===== src/rtl/counter_pkg.sv =====
// Shared constants and helpers for the up/down modulo counter family.
package counter_pkg;

  localparam int unsigned MODE_WRAP = 0;
  localparam int unsigned MODE_SAT  = 1;

  // Ceiling log2; returns 0 for v <= 1.
  function automatic int unsigned clog2(input int unsigned v);
    int unsigned r;
    longint unsigned x;
    r = 0;
    x = 1;
    while (x < longint'(v)) begin
      x = x << 1;
      r = r + 1;
    end
    return r;
  endfunction

endpackage


===== src/rtl/counter_updown_mod_prescaler_tick.sv =====
// Enable prescaler: emits one TICK per DIV enabled cycles.
module prescaler_tick
  import counter_pkg::*;
#(
  parameter int unsigned DIV = 1
) (
  input  logic Clk,
  input  logic RSTB,
  input  logic EN,
  input  logic SCLR,
  output logic TICK
);

  localparam int unsigned PW = (clog2(DIV) > 1) ? clog2(DIV) : 1;
  localparam logic [PW-1:0] PLAST = PW'(DIV - 1);

  logic [PW-1:0] pcnt;

  // Tick on the last enabled cycle of each prescale period.
  assign TICK = EN && (pcnt == PLAST);

  // Prescale counter: holds while EN is low, cleared by reset or SCLR.
  always_ff @(posedge Clk) begin
    if (!RSTB) begin
      pcnt <= '0;
    end else if (SCLR) begin
      pcnt <= '0;
    end else if (EN) begin
      if (pcnt == PLAST) pcnt <= '0;
      else               pcnt <= pcnt + PW'(1);
    end
  end

endmodule


===== src/rtl/counter_updown_mod.sv =====
// Parametrised up/down modulo counter with clear, clipped load, wrap or
// saturate at the bounds, enable prescaler, terminal count and carry pulse.
module counter_updown_mod
  import counter_pkg::*;
#(
  parameter int unsigned WIDTH    = 8,
  parameter int unsigned MAX_VAL  = (1 << WIDTH) - 1,
  parameter int unsigned SATURATE = MODE_WRAP,
  parameter int unsigned DIV      = 1
) (
  input  logic             Clk,
  input  logic             RSTB,
  input  logic             EN,
  input  logic             UP,
  input  logic             CLR,
  input  logic             LD,
  input  logic [WIDTH-1:0] D,
  output logic [WIDTH-1:0] Q,
  output logic             TC,
  output logic             CO
);

  localparam logic [WIDTH-1:0] MAXV = WIDTH'(MAX_VAL);

  logic             tick;
  logic             sclr;
  logic [WIDTH-1:0] q_nxt;
  logic             co_nxt;

  // Clear and load both restart the prescale period.
  assign sclr = CLR || LD;

  prescaler_tick #(
    .DIV (DIV)
  ) u_prescaler (
    .Clk  (Clk),
    .RSTB (RSTB),
    .EN   (EN),
    .SCLR (sclr),
    .TICK (tick)
  );

  // Terminal count follows the current direction combinationally.
  assign TC = UP ? (Q == MAXV) : (Q == '0);

  // Next count and carry: CLR > LD > step > hold.
  always_comb begin
    q_nxt  = Q;
    co_nxt = 1'b0;
    if (CLR) begin
      q_nxt = '0;
    end else if (LD) begin
      q_nxt = (D > MAXV) ? MAXV : D;
    end else if (tick) begin
      co_nxt = TC;
      if (TC) begin
        if (SATURATE != MODE_SAT) q_nxt = UP ? '0 : MAXV;
      end else begin
        q_nxt = UP ? (Q + WIDTH'(1)) : (Q - WIDTH'(1));
      end
    end
  end

  // Count and carry registers with synchronous active-low reset.
  always_ff @(posedge Clk) begin
    if (!RSTB) begin
      Q  <= '0;
      CO <= 1'b0;
    end else begin
      Q  <= q_nxt;
      CO <= co_nxt;
    end
  end

endmodule


===== config.mk =====
export PLATFORM = ihp-sg13g2
export DESIGN_NAME = counter_updown_mod
export DESIGN_NICKNAME = d
export VERILOG_FILES = /design/src/rtl/counter_pkg.sv /design/src/rtl/counter_updown_mod_prescaler_tick.sv /design/src/rtl/counter_updown_mod.sv
export SDC_FILE = /design/constraint.sdc
export NUM_CORES = 1
export LEC_CHECK = 0
export ABC_AREA = 0
export BUFFER_PORTS_ARGS = -buffer_cell sg13g2_buf_2
export CAP_MARGIN = 15
export CORE_AREA = 25 25 88 91
export CTS_BUF_LIST = sg13g2_buf_16
export DETAILED_ROUTE_END_ITERATION = 10
export DIE_AREA = 0 0 113 116
export RECOVER_POWER = 25
export SLEW_MARGIN = 20
export SYNTH_ARGS = -nofsm -noshare
export SYNTH_HDL_FRONTEND = slang
export SYNTH_HIERARCHICAL = 1
export SYNTH_SLANG_ARGS = --single-unit
export TNS_END_PERCENT = 20

===== constraint.sdc =====
create_clock -name Clk -period 2.8 [get_ports Clk]
set_input_delay 0.14 -clock Clk [delete_from_list [all_inputs] [get_ports Clk]]
set_output_delay 0.14 -clock Clk [all_outputs]
set_load 0.02 [all_outputs]

==> metrics.txt, run 1 <==
post-DP HPWL=2210 µm; Max Slew Vio Count=0; status=completed; post-route minimum period=about 1.2 ns; final setup TNS=0 ns; measured slew at the worst slew-check pin=about 0.29 ns; Internal Pwr Total=around 0.36 mW; diodes inserted=0; CTS Sinks=9; drt first pass iters=4; fin cells=115; Die ar.=between 10,000 and 15,000 µm²; first-pass GRT wire length=~4200 µm; Switching Fraction=0.174; worst skew pair latency=0.12 ns; startpoint types=flop; RSZ-0062 raised after global routing=no; pwr dens=279 nW/µm²; I/O pins=24; Switching Power=between 0.07 and 0.08 mW; CTS resizes=0; Worst-path clk slew=0.02 ns; CTS Buf Count=3; GP Congestion=0.513; via/cell ratio=5.77; leakage power=about 160 nW; VDD IR-drop max=between 1500 and 2000 µV; clk_skew=0.00119 ns; share of layout cells above drive strength 1=0.217; total track usage=0.0298; Max Cap Viol=0; Seq pwr share=0.430; Hold Path End=Q[4]; Hold Path Origin=D[4]; Critical Path RT=about 2.7 ns; multi-input logic area=648 µm²; Synth Cell Area=1180 µm²; number of antenna violations at the first check in global routing=0; TritonCTS clock tree=built; Routed Antenna Nets=0; placed cells=around 110; final hold vios=0; Initial Utilization=0.295; pins over their fanout limit=0; tap cells=0; Hold Crit Class=primary input to flop; core area=around 4000 µm²; vias in the first global route=642; cts hold-fix bufs=0; I/O Buffers=23; Post-Route WL=2760 µm; WP data arrival=1.05 ns; Logic pwr share=0.108; Fill cells=269; worst rel slew slack=0.886; largest net degree at the start of global routing=9; CTS Root Cell=buf_16; DIE HEIGHT=116 µm; YS warnings=4; Critical R2R Launch=Q[0]; Mapped Cells=81; Layout Area Growth over Synthesis=31.7%; Final setup viols=0; number of cells on the worst hold path=3; R2R Setup Slk=1.75 ns; Mapped Avg Cell Area=14.6 µm²; Worst setup EP type=output pin; global route overflow=0; Iter 0 DRT Violations=49; Reg area=441 µm²; crit path from=Q[0]; drt drc=0; Reg2Reg Depth=4; wire length per cell=24.0 µm; final period utilization=0.426; design area=1560 µm²; die span in x=113 µm; DP Area=1420 µm²; clock power share=0.462; Rows=17; terminus of the critical flop-to-flop path=CO; critical path class=flop to output pin; post-CTS setup buffers=0; detailed-route via count=663; nets@finish=between 100 and 150; Worst Path Max Fanout=7; Max Freq=around 840 MHz; Clock Path Buffers=2; H-tree Lvls=1
[worst max-delay path by stage]
stage	endpoint	slack, ns	cells after the start
floorplan	Q[6]	1.76	5
global placement	TC	1.79	5
detailed placement	TC	1.77	5
CTS	TC	1.61	5
global route	TC	1.53	5
finish	TC	1.61	5
[layer usage]
layer,share of wire,wire [µm],track usage
Metal5,0,0,0
Metal3,0.42,1170,0.0462
Metal4,0.030,84,0
Metal2,0.55,1510,0.0759
[flip-flops by register name (all words and copies together) (netlist names)]
register / cells
Q: 8
CO: 1
[through the flow]
step	setup WS, ns	utilization	hold slack [ns]	power (mW)
after global placement	1.79	0.355	0.330	0.234
after global routing	1.53	0.389	0.230	0.451
after CTS	1.61	0.390	0.212	0.437
after detailed placement	1.77	0.355	0.331	0.235
final	1.61	0.389	0.218	0.434
after floorplan	1.76	-	0.246	0.217
[critical path, stage by stage, from the launching register on]
cell	delay, ns
dfrbpq_1	0.24
nor4_2	0.28
and2_1	0.16
a22oi_1	0.09
inv_1	0.05
buf_2	0.10
[power groups by stage]
stage	registers (mW)	clock network, mW	logic (mW)
6_report	0.187	0.201	0.0471
5_1_grt	0.187	0.211	0.0530
4_1_cts	0.187	0.203	0.0478
3_5_place_dp	0.188	0	0.0471
3_3_place_gp	0.187	0	0.0465
2_1_floorplan	0.190	0	0.0272
[placed cells by master, fill, tap and decap left out, types with 3 or more instances in the layout]
cell and n:
buf_16 3, a22oi_1 5, inv_1 7, nand3_1 6, xor2_1 3, tiehi 9
a21oi_1 5, nand2b_1 4, o21ai_1 6, dfrbpq_1 9, nor2_1 4, buf_2 19
and2_1 4, and4_1 3, buf_1 8, or4_1 3
[final cells by class]
cell class / count / share of cell area
Clock buffer: 3 / 0.0873
Clock inverter: 1 / 0.00349
Inverter: 6 / 0.0210
Multi-Input combinational cell: 60 / 0.416
Sequential cell: 9 / 0.283
Tie cell: 9 / 0.0419
Timing Repair Buffer: 27 / 0.148
(Power assumes the default switching activity.)
==> inputs of run 2 (changes only) <==
clock period = 1.03 ns   (was 2.8 ns; I/O delays follow)
==> run 2 against run 1 <==
  * Global-route usage did not move
  * Worst hold slack got worse by 0.11 ns
  * Clock skew fell by 0.0010 ns
  * Core utilization rose by 1.0 points
  * Worst setup slack got worse by 1.5 ns
  * Highest routed layer unchanged
==> metrics.txt, run 2 (synthesis results as in run 1) <==
detailed-route via count=686 (was 663); post-route minimum period=0.969 ns; drt first pass iters=4 (unchanged); DIE HEIGHT=116 µm (unchanged); WP data arrival=0.92 ns (was 1.05 ns); GR Util Metal3=0.0493 (was 0.0462); CTS Sinks=9 (unchanged); largest net degree at the start of global routing=9 (unchanged); R2R Setup Slk=0.09 ns (was 1.75 ns); terminus of the critical flop-to-flop path=Q[4] (was CO); leakage power=157 nW (was 160 nW); via/cell ratio=5.72 (was 5.77); most common cell after layout, fill and taps aside=buf_2 (unchanged); RSZ-0062 raised after global routing=no (unchanged); Die ar.=13,100 µm² (unchanged); worst rel slew slack=0.934 (was 0.886); Max Cap Viol=0 (unchanged); final hold vios=0 (unchanged); Fill cells=272 (was 269); CTS Root Cell=buf_16 (unchanged); TritonCTS clock tree=built (unchanged); clock power share=0.462 (about the same); Critical Path RT=0.98 ns (was 2.66 ns); die span in x=113 µm (unchanged); pins over their fanout limit=0 (unchanged); final setup TNS=0 ns (unchanged); Rows=17 (unchanged); Layout Area Growth over Synthesis=35.3% (was 31.7%); core area=4010 µm² (unchanged); measured slew at the worst slew-check pin=0.166 ns (was 0.287 ns); max FFs per register=8 (unchanged); status=completed (unchanged); first-pass GRT wire length=4180 µm (was 4240 µm); Max Freq=1030 MHz; number of antenna violations at the first check in global routing=0 (unchanged); Top reg by flops=Q (unchanged); CTS Buf Count=3 (unchanged); Metal2 WL=1450 µm (was 1510 µm); share of layout cells above drive strength 1=0.233 (was 0.217); Metal2 usage=0.0721 (was 0.0759); DP Area=1450 µm² (was 1420 µm²); Hold Path Origin=D[0] (was D[4]); startpoint types=flop (unchanged); critical path class=flop to output pin (unchanged); total track usage=0.0298 (unchanged); Worst setup EP type=output pin (unchanged); Metal4 Wirelength=80 µm (was 84 µm); GP Congestion=0.515 (was 0.513); I/O pins=24 (unchanged); final period utilization=0.941; Switching Power=0.213 mW (was 0.0754 mW); I/O Buffers=23 (unchanged); Iter 0 DRT Violations=58 (was 49); Switching Fraction=0.178 (was 0.174); worst skew pair latency=0.12 ns (about the same); Hold Crit Class=primary input to flop (unchanged); Initial Utilization=0.295 (unchanged); Metal3 wire length=1290 µm (was 1170 µm); Worst-path clk slew=0.02 ns (about the same); Final setup viols=0 (unchanged); Seq pwr share=0.426 (was 0.430); layer with the highest usage=Metal2 (unchanged); Critical R2R Launch=Q[0] (unchanged); tap cells=0 (unchanged); wire length per cell=23.5 µm (was 24.0 µm); Reg2Reg Depth=6 (was 4); clk_skew=0.000162 ns (was 0.00119 ns); Metal4 track demand over resource=0 (unchanged); Clock Path Buffers=2 (unchanged); nets@finish=135 (was 130); cts hold-fix bufs=0 (unchanged); vias in the first global route=659 (was 642); post-DP HPWL=2340 µm (was 2210 µm); Largest regs=Q (8), CO (1) (unchanged); Worst Path Max Fanout=6 (was 7); Hold Path End=Q[0] (was Q[4]); design area=1600 µm² (was 1560 µm²); drt drc=0 (unchanged); H-tree Lvls=1 (unchanged); number of cells on the worst hold path=3 (unchanged); Logic pwr share=0.113 (was 0.108); Routed Antenna Nets=0 (unchanged); VDD IR-drop max=4730 µV (was 1900 µV); pwr dens=746 nW/µm² (was 279 nW/µm²); most frequent cells in the layout=buf_2 (20), buf_1 (12), tiehi (9) (was buf_2 (19), dfrbpq_1 (9), tiehi (9)); Max Slew Vio Count=0 (unchanged); global route overflow=0 (unchanged); Post-Route WL=2820 µm (was 2760 µm); Internal Pwr Total=0.981 mW (was 0.359 mW); diodes inserted=0 (unchanged)
run 2: power by group through the flow:
stage	clock, mW	combinational (mW)	sequential, mW
global route	0.575	0.150	0.511
floorplan	0	0.0740	0.517
global placement	0	0.130	0.509
detailed placement	0	0.132	0.511
CTS	0.556	0.133	0.508
finish	0.551	0.134	0.508
run 2: area by class of cell:
class | instances | area, µm² | share of cell area
clock buffers | 3 | 136 | 0.0850
multi-input cells | 60 | 648 | 0.405
inverters | 6 | 32.7 | 0.0204
tie cells | 9 | 65.3 | 0.0408
clock inverters | 1 | 5.44 | 0.00340
flip-flops and latches | 9 | 445 | 0.278
repair buffers | 32 | 269 | 0.168
run 2: worst max path at each step:
stage | from | to | slack [ns] | cells past startpoint
floorplan | Q[1] | Q[6] | 0.02 | 5
finish | Q[0] | TC | 0.06 | 6
global placement | Q[2] | Q[6] | 0.08 | 4
detailed placement | Q[2] | Q[5] | 0.04 | 4
global route | Q[2] | TC | 0.005 | 5
CTS | Q[1] | TC | 0.01 | 5
run 2: worst max-delay path, cell delays in order, from the launching register on:
cell and delay, ns:
dfrbpq_2 0.20, nor4_2 0.14, buf_2 0.13, and2_1 0.10, a22oi_1 0.09, inv_1 0.05, buf_2 0.10
run 2: routing by layer:
| metal | share of wire | vias up |
|---|---|---|
| Metal1 | - | 369 |
| Metal5 | 0 | - |
| Metal4 | 0.028 | 0 |
| Metal3 | 0.46 | 14 |
| Metal2 | 0.52 | 303 |
run 2: timing repair:
item / in CTS / in global routing
pin swaps: 1 / 2
setup buffers: 0 / 2
setup endpoints to repair: 1 / 5
gates cloned: 0 / 0
resized for setup: 0 / 1
run 2: through the flow:
| stage | utilization | power, mW | setup slack (ns) | std cells | hold slack, ns |
|---|---|---|---|---|---|
| 6_report | 0.399 | 1.19 | 0.0607 | 120 | 0.107 |
| 5_1_grt | 0.399 | 1.24 | 0.00483 | 120 | 0.115 |
| 4_1_cts | 0.396 | 1.20 | 0.0136 | 118 | 0.104 |
| 3_5_place_dp | 0.361 | 0.643 | 0.0360 | 114 | 0.234 |
| 3_3_place_gp | 0.361 | 0.639 | 0.0779 | 114 | 0.225 |
| 2_1_floorplan | - | 0.591 | 0.0241 | 89 | 0.157 |
==> inputs of run 3 (changes only) <==
CELL_PAD_IN_SITES_DETAIL_PLACEMENT = 1   (was unset)
CELL_PAD_IN_SITES_GLOBAL_PLACEMENT = 2   (was unset)
CORE_AREA = unset   (was 25 25 88 91)
CORE_MARGIN = 25   (was unset)
CORE_UTILIZATION = 28   (was unset)
DIE_AREA = unset   (was 0 0 113 116)
PLACE_DENSITY_LB_ADDON = 0.1   (was unset)
==> run 3 against run 2 <==
  * Maximum frequency fell by 1.5%
  * Non-clock buffer count is the same
  * Power increased by 0.16%
  * Critical path depth is 1 lower
  * Critical path type is now flop to flop
  * Critical endpoint is now Q[3]
==> metrics.txt, run 3 (synthesis results as in run 1) <==
status=completed (unchanged); layer with the highest usage=Metal2 (unchanged); critical path class=flop to flop (was flop to output pin); Post-Route WL=3040 µm (was 2820 µm); VDD IR-drop max=7310 µV (was 4730 µV); I/O pins=24 (unchanged); pwr dens=746 nW/µm² (about the same); Metal2 WL=1550 µm (was 1450 µm); Largest regs=Q (8), CO (1) (unchanged); most frequent cells in the layout=buf_2 (20), buf_1 (12), tiehi (9) (unchanged); worst rel slew slack=0.918 (was 0.934); Metal3 wire length=1450 µm (was 1290 µm); CTS Root Cell=buf_16 (unchanged); critical-path cell list=nor4_2 -> buf_2 -> o21ai_1 -> or4_1 -> nand3_1 (was nor4_2 -> buf_2 -> and2_1 -> a22oi_1 -> inv_1 -> buf_2); die span in x=115 µm (was 113 µm); design area=1600 µm² (about the same); CTS Buf Count=3 (unchanged); Worst setup EP type=flop (was output pin); Max Slew Vio Count=0 (unchanged); Layout Area Growth over Synthesis=35.4% (was 35.3%); CP max stage cell=nor4_2 (was dfrbpq_2); measured slew at the worst slew-check pin=0.205 ns (was 0.166 ns); Post-Place Worst Slack=0.0333 ns (was 0.0360 ns); global route overflow=0 (unchanged); detailed-route via count=665 (was 686); core area=3890 µm² (was 4010 µm²); largest net degree at the start of global routing=9 (unchanged); pins over their fanout limit=0 (unchanged); GP Congestion=0.480 (was 0.515); max FFs per register=8 (unchanged); post-route minimum period=0.984 ns (was 0.969 ns); worst skew pair latency=0.12 ns (about the same); number of antenna violations at the first check in global routing=0 (unchanged); DIE HEIGHT=115 µm (was 116 µm); Metal4 Wirelength=36 µm (was 80 µm); final period utilization=0.955 (was 0.941); most common cell after layout, fill and taps aside=buf_2 (unchanged); final setup margin=0.0464 ns (was 0.0607 ns); Max Cap Viol=0 (unchanged); nets@finish=135 (unchanged); startpoint types=flop (unchanged); final hold vios=0 (unchanged); Routed Antenna Nets=0 (unchanged); post-DP HPWL=2460 µm (was 2340 µm); Die ar.=13,200 µm² (was 13,100 µm²); drt first pass iters=4 (unchanged); drt drc=0 (unchanged); CTS Sinks=9 (unchanged); tap cells=0 (unchanged); vias in the first global route=730 (was 659); Initial Utilization=0.304 (was 0.295); TritonCTS clock tree=built (unchanged); Metal4 track demand over resource=0 (unchanged); Top reg by flops=Q (unchanged); Max Freq=1020 MHz (was 1030 MHz); I/O Buffers=23 (unchanged); Iter 0 DRT Violations=47 (was 58); Final setup viols=0 (unchanged); Metal2 usage=0.0771 (was 0.0721); post-layout power=1.20 mW (was 1.19 mW); leakage power=140 nW (was 157 nW); Critical Path RT=1.03 ns (was 0.98 ns); Worst Path Max Fanout=4 (was 6); Worst-path clk slew=0.02 ns (about the same); via/cell ratio=5.54 (was 5.72); crit-path max cell delay=0.22 ns (was 0.20 ns); first-pass GRT wire length=4560 µm (was 4180 µm); total track usage=0.0331 (was 0.0298); WP data arrival=0.98 ns (was 0.92 ns); Clock Path Buffers=2 (unchanged); clk_skew=0.00133 ns (was 0.000162 ns); Rows=16 (was 17); DP Area=1460 µm² (was 1450 µm²); GR Util Metal3=0.0574 (was 0.0493); diodes inserted=0 (unchanged); wire length per cell=25.3 µm (was 23.5 µm); Hold Crit Class=primary input to flop (unchanged); share of layout cells above drive strength 1=0.242 (was 0.233); H-tree Lvls=1 (unchanged)
-- run 3: final cells by class --
class,instances,area (µm²)
Sequential cell,9,446
Inverter,6,32.7
Clock inverter,1,5.44
Clock buffer,3,136
Tie cell,9,65.3
Fill cell,293,2290
Timing Repair Buffer,32,269
Multi-Input combinational cell,60,648
-- run 3: metal layers --
layer / vias to the layer above / part of all wire
Metal1: 367 / -
Metal2: 288 / 0.51
Metal3: 10 / 0.48
Metal4: 0 / 0.012
Metal5: - / 0
-- run 3: through the flow --
step	TNS (ns)	hold WS [ns]	utilization	cells
final	0	0.110	0.412	120
after global routing	-0.0379	0.113	0.412	120
after CTS	0	0.107	0.410	119
after detailed placement	0	0.237	0.374	115
after global placement	0	0.234	0.374	115
after floorplan	0	0.157	-	89
-- run 3: timing repair --
item                       4_1_cts  5_1_grt
setup endpoints to repair        1        5
pin swaps                        1        1
hold buffers                     0        0
setup buffers                    0        1
gates resized for setup          0        2
-- run 3: worst max-delay path: cells and delay by family, from the launching register on --
kind,cells,cell delay [ns]
AOI/OAI and AO/OA,1,0.09
buffers and inverters,1,0.15
DFF,1,0.19
and+or+nand+nor,3,0.44
-- run 3: path summary, 6_finish.rpt --
path | startpoint | endpoint | slack [ns] | cells past startpoint
worst min-delay path | LD | CO | 0.11 | 2
worst min register to register | Q[2] | Q[2] | 0.38 | 2
worst max-delay path | Q[0] | Q[3] | 0.05 | 5
worst max register to register | Q[0] | Q[3] | 0.05 | 5
-- run 3: report_power, final --
group          internal (mW)  switching [mW]
clock network          0.426           0.125
logic                 0.0601          0.0765
registers              0.495          0.0127
total                  0.981           0.214
